<file path="src/rtl/lc3b_types.sv">
// Shared types and constants for the eviction write buffer between L2 and
// physical memory.
package lc3b_types;

    typedef enum logic [1:0] {
        IDLE     = 2'd0,
        MEM_READ = 2'd1,
        DRAIN    = 2'd2,
        RESP     = 2'd3
    } ewb_state_t;

    localparam int EWB_DEPTH      = 4;
    localparam int EWB_ADDR_WIDTH = 16;
    localparam int EWB_DATA_WIDTH = 256;

    // Byte-offset bits inside one line; these are ignored when matching.
    function automatic int ewb_line_offset(input int data_width);
        return $clog2(data_width / 8);
    endfunction

endpackage

</file>
<file path="src/rtl/ewb_entry_array.sv">
// Circular store of evicted lines: valid/tag/data per entry, head/tail
// pointers, occupancy count and a parallel tag match against one lookup tag.
module ewb_entry_array
    import lc3b_types::*;
#(
    parameter int DEPTH      = EWB_DEPTH,
    parameter int TAG_WIDTH  = 11,
    parameter int DATA_WIDTH = EWB_DATA_WIDTH
) (
    input  logic                  clk,
    input  logic                  rst,
    input  logic [TAG_WIDTH-1:0]  i_lookup_tag,
    input  logic                  i_enq,
    input  logic                  i_coalesce,
    input  logic                  i_pop,
    input  logic [TAG_WIDTH-1:0]  i_wr_tag,
    input  logic [DATA_WIDTH-1:0] i_wr_data,
    output logic                  o_match,
    output logic [DATA_WIDTH-1:0] o_match_data,
    output logic [TAG_WIDTH-1:0]  o_head_tag,
    output logic [DATA_WIDTH-1:0] o_head_data,
    output logic                  o_empty,
    output logic                  o_full
);

    localparam int IDX_W = $clog2(DEPTH);
    localparam int CNT_W = $clog2(DEPTH + 1);

    logic [TAG_WIDTH-1:0]  r_tag  [DEPTH];
    logic [DATA_WIDTH-1:0] r_data [DEPTH];
    logic [DEPTH-1:0]      r_valid;
    logic [IDX_W-1:0]      r_head;
    logic [IDX_W-1:0]      r_tail;
    logic [CNT_W-1:0]      r_count;
    logic [DEPTH-1:0]      w_hit;
    logic [IDX_W-1:0]      w_match_idx;
    logic                  w_do_enq;
    logic                  w_do_pop;

    assign o_empty  = (r_count == '0);
    assign o_full   = (r_count == CNT_W'(DEPTH));
    assign w_do_enq = i_enq && !o_full;
    assign w_do_pop = i_pop && !o_empty;

    for (genvar gi = 0; gi < DEPTH; gi++) begin : g_match
        assign w_hit[gi] = r_valid[gi] && (r_tag[gi] == i_lookup_tag);
    end

    // Coalescing keeps tags unique, so at most one hit; lowest index wins anyway.
    always_comb begin
        w_match_idx = '0;
        for (int i = DEPTH - 1; i >= 0; i--) begin
            if (w_hit[i]) begin
                w_match_idx = IDX_W'(i);
            end
        end
    end

    assign o_match      = |w_hit;
    assign o_match_data = r_data[w_match_idx];
    assign o_head_tag   = r_tag[r_head];
    assign o_head_data  = r_data[r_head];

    always_ff @(posedge clk) begin
        if (rst) begin
            r_valid <= '0;
            r_head  <= '0;
            r_tail  <= '0;
            r_count <= '0;
        end else begin
            if (w_do_enq) begin
                r_valid[r_tail] <= 1'b1;
                r_tail          <= r_tail + IDX_W'(1);
            end
            if (w_do_pop) begin
                r_valid[r_head] <= 1'b0;
                r_head          <= r_head + IDX_W'(1);
            end
            if (w_do_enq && !w_do_pop) begin
                r_count <= r_count + CNT_W'(1);
            end else if (!w_do_enq && w_do_pop) begin
                r_count <= r_count - CNT_W'(1);
            end
        end
    end

    // Line payloads survive reset; only the valid bits are cleared.
    always_ff @(posedge clk) begin
        for (int i = 0; i < DEPTH; i++) begin
            if (w_do_enq && (r_tail == IDX_W'(i))) begin
                r_tag[i]  <= i_wr_tag;
                r_data[i] <= i_wr_data;
            end else if (i_coalesce && o_match && (w_match_idx == IDX_W'(i))) begin
                r_data[i] <= i_wr_data;
            end
        end
    end

endmodule

</file>
<file path="src/rtl/eviction_write_queue.sv">
// Eviction write buffer: absorbs L2 victim writes, forwards hits to L2 reads,
// and drains buffered lines to physical memory while L2 is quiet.
module eviction_write_queue
    import lc3b_types::*;
#(
    parameter int DEPTH      = EWB_DEPTH,
    parameter int ADDR_WIDTH = EWB_ADDR_WIDTH,
    parameter int DATA_WIDTH = EWB_DATA_WIDTH
) (
    input  logic                  clk,
    input  logic                  rst,
    input  logic                  l2_pmem_read,
    input  logic                  l2_pmem_write,
    input  logic [ADDR_WIDTH-1:0] l2_pmem_address,
    input  logic [DATA_WIDTH-1:0] l2_pmem_wdata,
    output logic [DATA_WIDTH-1:0] l2_pmem_rdata,
    output logic                  l2_pmem_resp,
    input  logic                  pmem_resp,
    input  logic [DATA_WIDTH-1:0] pmem_rdata,
    output logic                  pmem_read,
    output logic                  pmem_write,
    output logic [ADDR_WIDTH-1:0] pmem_address,
    output logic [DATA_WIDTH-1:0] pmem_wdata,
    output logic                  ewb_empty,
    output logic                  ewb_full
);

    localparam int OFFSET = ewb_line_offset(DATA_WIDTH);
    localparam int TAG_W  = ADDR_WIDTH - OFFSET;

    ewb_state_t            r_state;
    ewb_state_t            w_state_next;
    logic [DATA_WIDTH-1:0] r_rdata;
    logic [TAG_W-1:0]      w_req_tag;
    logic [TAG_W-1:0]      w_head_tag;
    logic [DATA_WIDTH-1:0] w_head_data;
    logic [DATA_WIDTH-1:0] w_match_data;
    logic                  w_match;
    logic                  w_enq;
    logic                  w_coalesce;
    logic                  w_pop;
    logic                  w_capture_hit;
    logic                  w_capture_mem;

    assign w_req_tag     = l2_pmem_address[ADDR_WIDTH-1:OFFSET];
    assign l2_pmem_rdata = r_rdata;

    ewb_entry_array #(
        .DEPTH      (DEPTH),
        .TAG_WIDTH  (TAG_W),
        .DATA_WIDTH (DATA_WIDTH)
    ) u_entries (
        .clk          (clk),
        .rst          (rst),
        .i_lookup_tag (w_req_tag),
        .i_enq        (w_enq),
        .i_coalesce   (w_coalesce),
        .i_pop        (w_pop),
        .i_wr_tag     (w_req_tag),
        .i_wr_data    (l2_pmem_wdata),
        .o_match      (w_match),
        .o_match_data (w_match_data),
        .o_head_tag   (w_head_tag),
        .o_head_data  (w_head_data),
        .o_empty      (ewb_empty),
        .o_full       (ewb_full)
    );

    always_ff @(posedge clk) begin
        if (rst) begin
            r_state <= IDLE;
        end else begin
            r_state <= w_state_next;
        end
    end

    always_ff @(posedge clk) begin
        if (w_capture_hit) begin
            r_rdata <= w_match_data;
        end else if (w_capture_mem) begin
            r_rdata <= pmem_rdata;
        end
    end

    always_comb begin
        w_state_next  = r_state;
        pmem_read     = 1'b0;
        pmem_write    = 1'b0;
        pmem_address  = {w_head_tag, {OFFSET{1'b0}}};
        pmem_wdata    = w_head_data;
        l2_pmem_resp  = 1'b0;
        w_enq         = 1'b0;
        w_coalesce    = 1'b0;
        w_pop         = 1'b0;
        w_capture_hit = 1'b0;
        w_capture_mem = 1'b0;
        case (r_state)
            IDLE: begin
                // Reads take priority; a write raised alongside stays pending.
                if (l2_pmem_read) begin
                    if (w_match) begin
                        w_capture_hit = 1'b1;
                        w_state_next  = RESP;
                    end else begin
                        w_state_next  = MEM_READ;
                    end
                end else if (l2_pmem_write) begin
                    if (w_match) begin
                        w_coalesce   = 1'b1;
                        w_state_next = RESP;
                    end else if (!ewb_full) begin
                        w_enq        = 1'b1;
                        w_state_next = RESP;
                    end else begin
                        w_state_next = DRAIN;
                    end
                end else if (!ewb_empty) begin
                    w_state_next = DRAIN;
                end
            end
            MEM_READ: begin
                pmem_read    = 1'b1;
                pmem_address = l2_pmem_address;
                if (pmem_resp) begin
                    w_capture_mem = 1'b1;
                    w_state_next  = RESP;
                end
            end
            DRAIN: begin
                pmem_write = 1'b1;
                if (pmem_resp) begin
                    w_pop        = 1'b1;
                    w_state_next = IDLE;
                end
            end
            RESP: begin
                l2_pmem_resp = 1'b1;
                w_state_next = IDLE;
            end
            default: w_state_next = IDLE;
        endcase
    end

endmodule

</file>
<file path="config.mk">
export PLATFORM = ihp-sg13g2
export DESIGN_NAME = eviction_write_queue
export DESIGN_NICKNAME = d
export VERILOG_FILES = /design/src/rtl/lc3b_types.sv /design/src/rtl/ewb_entry_array.sv /design/src/rtl/eviction_write_queue.sv
export SDC_FILE = /design/constraint.sdc
export NUM_CORES = 2
export LEC_CHECK = 0
export ABC_AREA = 1
export BUFFER_PORTS_ARGS = -buffer_cell sg13g2_buf_2
export CAP_MARGIN = 15
export CORE_MARGIN = 30
export CORE_UTILIZATION = 54
export CTS_CLUSTER_SIZE = 8
export DETAILED_ROUTE_END_ITERATION = 10
export GPL_TIMING_DRIVEN = 0
export PLACE_DENSITY = 0.79
export REMOVE_ABC_BUFFERS = 1
export SLEW_MARGIN = 20
export SYNTH_ARGS = -nofsm -noshare
export SYNTH_HDL_FRONTEND = slang
export SYNTH_SLANG_ARGS = --single-unit
export TNS_END_PERCENT = 10
</file>
<file path="constraint.sdc">
create_clock -name clk -period 1.65 [get_ports clk]
set_input_delay 0.2475 -clock clk [delete_from_list [all_inputs] [get_ports clk]]
set_output_delay 0.2475 -clock clk [all_outputs]
set_load 0.01 [all_outputs]
</file>
-- Word level (Yosys, flattened, before mapping)
Memory sizes are Yosys's and may differ from the RTL's. A register that Yosys moved wholly into a read port is not among the register bits.
Index checks and enable logic that the tools add are counted.
- flip-flop bits (word level): 269
- bits in writable memories: 1068
- input bits: 533
- output and inout bits: 533
- word-level logic and storage cells: 165
- memories: 2
- memories (name ; words ; width ; read ports ; clocked after Yosys merged registers in ; write ports ; RTL line ; source):
    u_entries.r_data ; 4 ; 256 ; 2 ; 1 ; 1 ; ewb_entry_array.sv:30 ; logic [DATA_WIDTH-1:0] r_data [DEPTH];
    u_entries.r_tag ; 4 ; 11 ; 5 ; 1 ; 1 ; ewb_entry_array.sv:29 ; logic [TAG_WIDTH-1:0] r_tag [DEPTH];
- add/subtract/negate cells: 4
- magnitude comparators: 4
- equality and inequality tests: 17
- muxes and demuxes: 88
- bitwise gates (word level): 7
- reduce and logical (&&, ||, !) cells: 37
- operators by type and width (kind ; count):
    $mux 256 ; 9
    $reduce_or 256->1 ; 3
    $mux 1 ; 47
    $eq 11x11->1 ; 4
    $mux 2 ; 20
    $mux 11 ; 3
    $reduce_or 11->1 ; 3
    $logic_and 1x1->1 ; 19
    $mux 16 ; 1
    $eq 2x2->1 const B ; 6
    $mux 4 ; 3
    $pmux 2 s4 ; 1
    $eq 2x1->1 const B ; 3
    $logic_not 2->1 ; 3
    $lt 2x3->1 const B ; 2
    $mux 3 ; 2
    $add 2x1->2 const B ; 2
    $and 4x4->4 ; 1
    $demux 1 s2 ; 2
    $ge 2x1->1 const B ; 2
    $logic_not 1->1 ; 4
    $ne 2x2->1 const B ; 2
    $ne 4x4->1 const B ; 1
    $not 4->4 ; 1
    9 further kinds ; 13

-- Longest topological paths before layout
An unclocked memory read counts as a cell.
- depth in word-level cells: 18
- mapped depth: 20
- depth with buffers taken out: 15

-- Modules after synthesis
A second synthesis with hierarchy kept.
- cell total of the unflattened synthesis: 8114
- area total of the unflattened synthesis: 131212.1 sq um
- by module, submodules not included (module ; times used ; cells an instance ; area each (sq um) ; sequential area each (sq um)):
    ewb_entry_array ; 1 ; 6409 ; 106345.8 ; 52956.9
    eviction_write_queue ; 1 ; 1705 ; 24866.3 ; 12639.1

-- Worst setup path after synthesis
OpenSTA, ideal clock, no wires.
- path type: input-to-reg
- start: input l2_pmem_address[8]
- end: memory u_entries.r_data[1][184] (netlist bit)
- library setup time: 0.119 ns
- arrival time: 1.482 ns
- data required time: 1.531 ns
- setup slack: 0.049 ns
- stages on the path: 18
- buffers on the path: 8
- path through: buf_8 > inv_4 > buf_16 > nand2_2 > nand3_1 > nand2b_1 > nor3_2 > buf_8 > nor2_1 > buf_8 > nand2_2 > buf_8 > nand2_2 > buf_8 > buf_16 > buf_16 > nand2_1 > nand2_1
- word-level cells in the longest chain between the ends: 17
- elaborated cells on any way between the ends: 71
- classes of those cells: 7 x eq/ne; 41 x mux; 4 x bitwise; 19 x reduce/logical
- ends and longest elaborated chain (item ; RTL line ; source):
    start, declared ; eviction_write_queue.sv:14 ; input logic [ADDR_WIDTH-1:0] l2_pmem_address,
    $eq 11x11->1 ; ewb_entry_array.sv:46 ; assign w_hit[gi] = r_valid[gi] && (r_tag[gi] == i_lookup_tag);
    $logic_and 1x1->1 ; ewb_entry_array.sv:46 ;
    $reduce_or 4->1 ; ewb_entry_array.sv:59 ; assign o_match = |w_hit;
    $mux 1 ; eviction_write_queue.sv:108 ; if (w_match) begin
    $mux 1 ; eviction_write_queue.sv:107 ; end else if (l2_pmem_write) begin
    $mux 1 ; eviction_write_queue.sv:100 ; if (l2_pmem_read) begin
    $mux 1 ; eviction_write_queue.sv:97 ; case (r_state)
    $logic_and 1x1->1 (2 in series) ; ewb_entry_array.sv:93 ; end else if (i_coalesce && o_match && (w_match_idx == IDX_W'(i))) begin
    $mux 1 ; ewb_entry_array.sv:93 ;
    $mux 1 ; ewb_entry_array.sv:90 ; if (w_do_enq && (r_tail == IDX_W'(i))) begin
    $mux 1 (not written as such) ; ewb_entry_array.sv:94 ; r_data[i] <= i_wr_data;
    $or 1x1->1 (no source line) ; n/a ;
    $reduce_or 256->1 (no source line) ; n/a ;
    $mux 256 (no source line), or another cell as far along (3 in series) ; n/a ;
    end, declared ; ewb_entry_array.sv:30 ;
Parallel ways exist; a longest one is shown, timed or not.

==> metrics <==
startpoint type of the worst setup path flip-flop; flops & latches, synth 1339; CP required 1.97 ns; Critical Path Sink Type flip-flop; sw frac 0.2279; Placed Area around 160000 um^2; port buffer count 1065; share of cells above drive strength 1 0.2105; Fin Hold WS 0.1326 ns; via-per-instance ratio 6.366; final worst slack -0.8318 ns; pre-CTS WS -4.514 ns; setup TNS -883.77 ns; Ports approximately 1100; VDD IR-drop max 0.03925 V; top cells by count, synth nand2_1, dfrbpq_1, nand3_1; Worst Clk Skew 0.01610 ns; most common cell in the netlist nand2_1; Hold Vio Cnt, Final 0; share of the synthesized area in the top cell type 0.4248; WL final 541200 um; delay of the slowest critical-path stage 0.27 ns; slew of the pin with the lowest slew margin 0.3749 ns; placement row count 141; CTS tree built; clk sink count ~1300; core area 284700 um^2; Worst path slowest cell buf_1; global-route wire length before repair approximately 740000 um; Synth Cell Area 154400 um^2; outcome finished, violations left; Clock Path Buffers 4; Slew HR 0.8505; Final HPWL DP 393500 um; area delta synth->final 26.08%; design area just under 200000 um^2; Yosys cell types 32; Ys Warns 1; Routed Antenna Nets 0; final worst path period need between 2 and 2.5 ns; cell family with most CP delay buffers and inverters; Reg power frac 0.543; initial antenna violation count 10; First DRT Iteration DRCs 10430; Leak a little over 7000 nW; Setup CP Type flip-flop to flip-flop; Critical Path AT 2.81 ns; TritonCTS Buffers 217; initial core utilization 0.5423; Cells after Synth 11260; vias in the first global route 85370; Final Max Tran Viols 0; buffers and inverters on the worst path 12; failing checks fanout limit, setup timing; internal power 80.68 mW; clock-pin slew on the worst setup and hold paths 0.03 ns; CTS H-Tree Depth 5; critical path cell sequence xnor2_1 -> buf_1 -> nand2_2 -> nand2b_2 -> nor3_2 -> buf_8 -> buf_16 -> buf_16 -> buf_16 -> nor2_2 -> buf_8 -> buf_16 -> buf_16 -> nand2_2 -> buf_8 -> buf_16 -> buf_1 -> buf_2 -> nand3_1 -> nand2_1; pwr dens 536.7 nW/um^2; largest net degree at the start of global routing 17; clock share of power 0.294; fmax between 400 and 500 MHz; # Taps 0; Synth area leaders dfrbpq_1, nand2_1, nand3_1, buf_16, a21oi_1; Post-layout nets 15190; Final Setup Violations approximately 1600; DIE WIDTH around 590 um; Combinational Power Share 0.163; drc violations 0; max-fanout violation count 1; Mean Syn Cell Area 13.72 um^2; worst skew pair latency 0.45 ns; register area share after synthesis 0.4248; cell taking the most area after synthesis dfrbpq_1; DR pass1 iterations 5; CP most frequent cell buf_16; Tot GR Track Use 0.1842; Die Height 594.7 um; crit path max fanout 8; Synth Flop Type dfrbpq_1; Max-Cap Viols 0; total gr overflow 0; full die area 353700 um^2; final period utilization 1.504; GP Congestion roughly 0.6; Finished Core Util 0.6837; Net Switching 23.81 mW; clk root buf buf_16; DR vias a little over 90000; routed len/inst between 30 and 40 um; worst min-delay path category input pin to flip-flop; RSZ-0062 raised after global routing yes
-- area by class of cell --
type	instances	area (um^2)
fillers	12900	90050
multi-input cells	7914	66650
flip-flops and latches	1339	65620
repair buffers	3006	37660
clock buffers	226	10250
tie cells	1339	9718
inverters	840	4754
diodes	6	32.66
-- sequential cells by signal (all words and copies together) (netlist names), named ones only --
signal             count
u_entries.r_tag       44
l2_pmem_rdata        256
u_entries.r_data    1024
u_entries.r_head       2
u_entries.r_count      3
r_state                2
u_entries.r_valid      4
u_entries.r_tail       2
-- metrics by stage --
stage / total power [mW] / cells
finish: 104.5 / 14670
floorplan: 64.06 / 11430
global placement: 69.85 / 12500
CTS: 102.5 / 14570
global route: 107.0 / 14670
detailed placement: 71.30 / 13790
-- cell usage in the layout (no fill, tap or decap), drive strengths merged --
master       instances
and2                 3
dfrbpq            1339
o21ai              341
a221oi               1
nor4                 2
xor2                 9
nor2               587
nor3               527
nand2b               8
inv                840
a22oi              267
antennanp            6
nand2             4527
and4                 1
nor2b               15
buf               2713
dlygate4sd3        519
xnor2               15
nand3             1048
a21oi              555
tiehi             1339
nand4                8
-- power by group through the flow --
stage / Combinational (mW) / Sequential [mW] / Clock, mW
floorplan: 7.75 / 56.3 / 0
global placement: 14.7 / 55.2 / 0
detailed placement: 14.6 / 56.7 / 0
CTS: 15.8 / 56.4 / 30.4
global route: 18.3 / 57.1 / 31.6
finish: 17.0 / 56.8 / 30.7
-- tightest hold or removal path: cells and delay by family --
kind                   cells  cell delay [ns]
AOI/OAI and AO/OA          1             0.06
buffers and inverters      2             0.13
and+or+nand+nor            2             0.09
-- path summary, 6_finish.rpt --
| check | from | to | slack (ns) | cells past startpoint |
|---|---|---|---|---|
| max | u_entries.r_tag[0][2]$_DFFE_PP_ | u_entries.r_data[1][40]$_DFFE_PP_ | -0.83 | 20 |
| min reg2reg | l2_pmem_rdata[133]$_DFFE_PP_ | l2_pmem_rdata[133]$_DFFE_PP_ | 0.29 | 2 |
| min | pmem_rdata[57] | l2_pmem_rdata[57]$_DFFE_PP_ | 0.13 | 5 |
| max reg2reg | u_entries.r_tag[0][2]$_DFFE_PP_ | u_entries.r_data[1][40]$_DFFE_PP_ | -0.83 | 20 |
-- layer usage --
metal	vias up	track usage	wire (um)
Metal5	-	0.005537	7350
Metal4	504	0.03731	73960
Metal2	42830	0.4188	228700
Metal3	8097	0.2898	231100
Metal1	41950	-	-
-- kinds of logic (layout without fill, tap and decap cells) --
| family | count (synthesis) | in the layout | share of synthesized area |
|---|---|---|---|
| buffers and inverters | 2002 | 4072 | 0.1506 |
| other | 1 | 1345 | 0.00004700 |
| DFF | 1339 | 1339 | 0.4248 |
| and+or+nand+nor | 6726 | 6726 | 0.3508 |
| xor gates and xnor gates | 24 | 24 | 0.002256 |
| AOI/OAI and AO/OA | 1164 | 1164 | 0.07150 |
-- timing repair --
| action | CTS | global route |
|---|---|---|
| gates cloned | 0 | 0 |
| setup buffers | 53 | 95 |
| pin swaps | 37 | 55 |
| hold endpoints to repair | 1304 | 4 |
| endpoints found under the setup margin | 1603 | 1604 |
| resized for setup | 971 | 895 |
| hold buffers | 518 | 1 |
No activity file was read; power rests on OpenSTA's default activity.
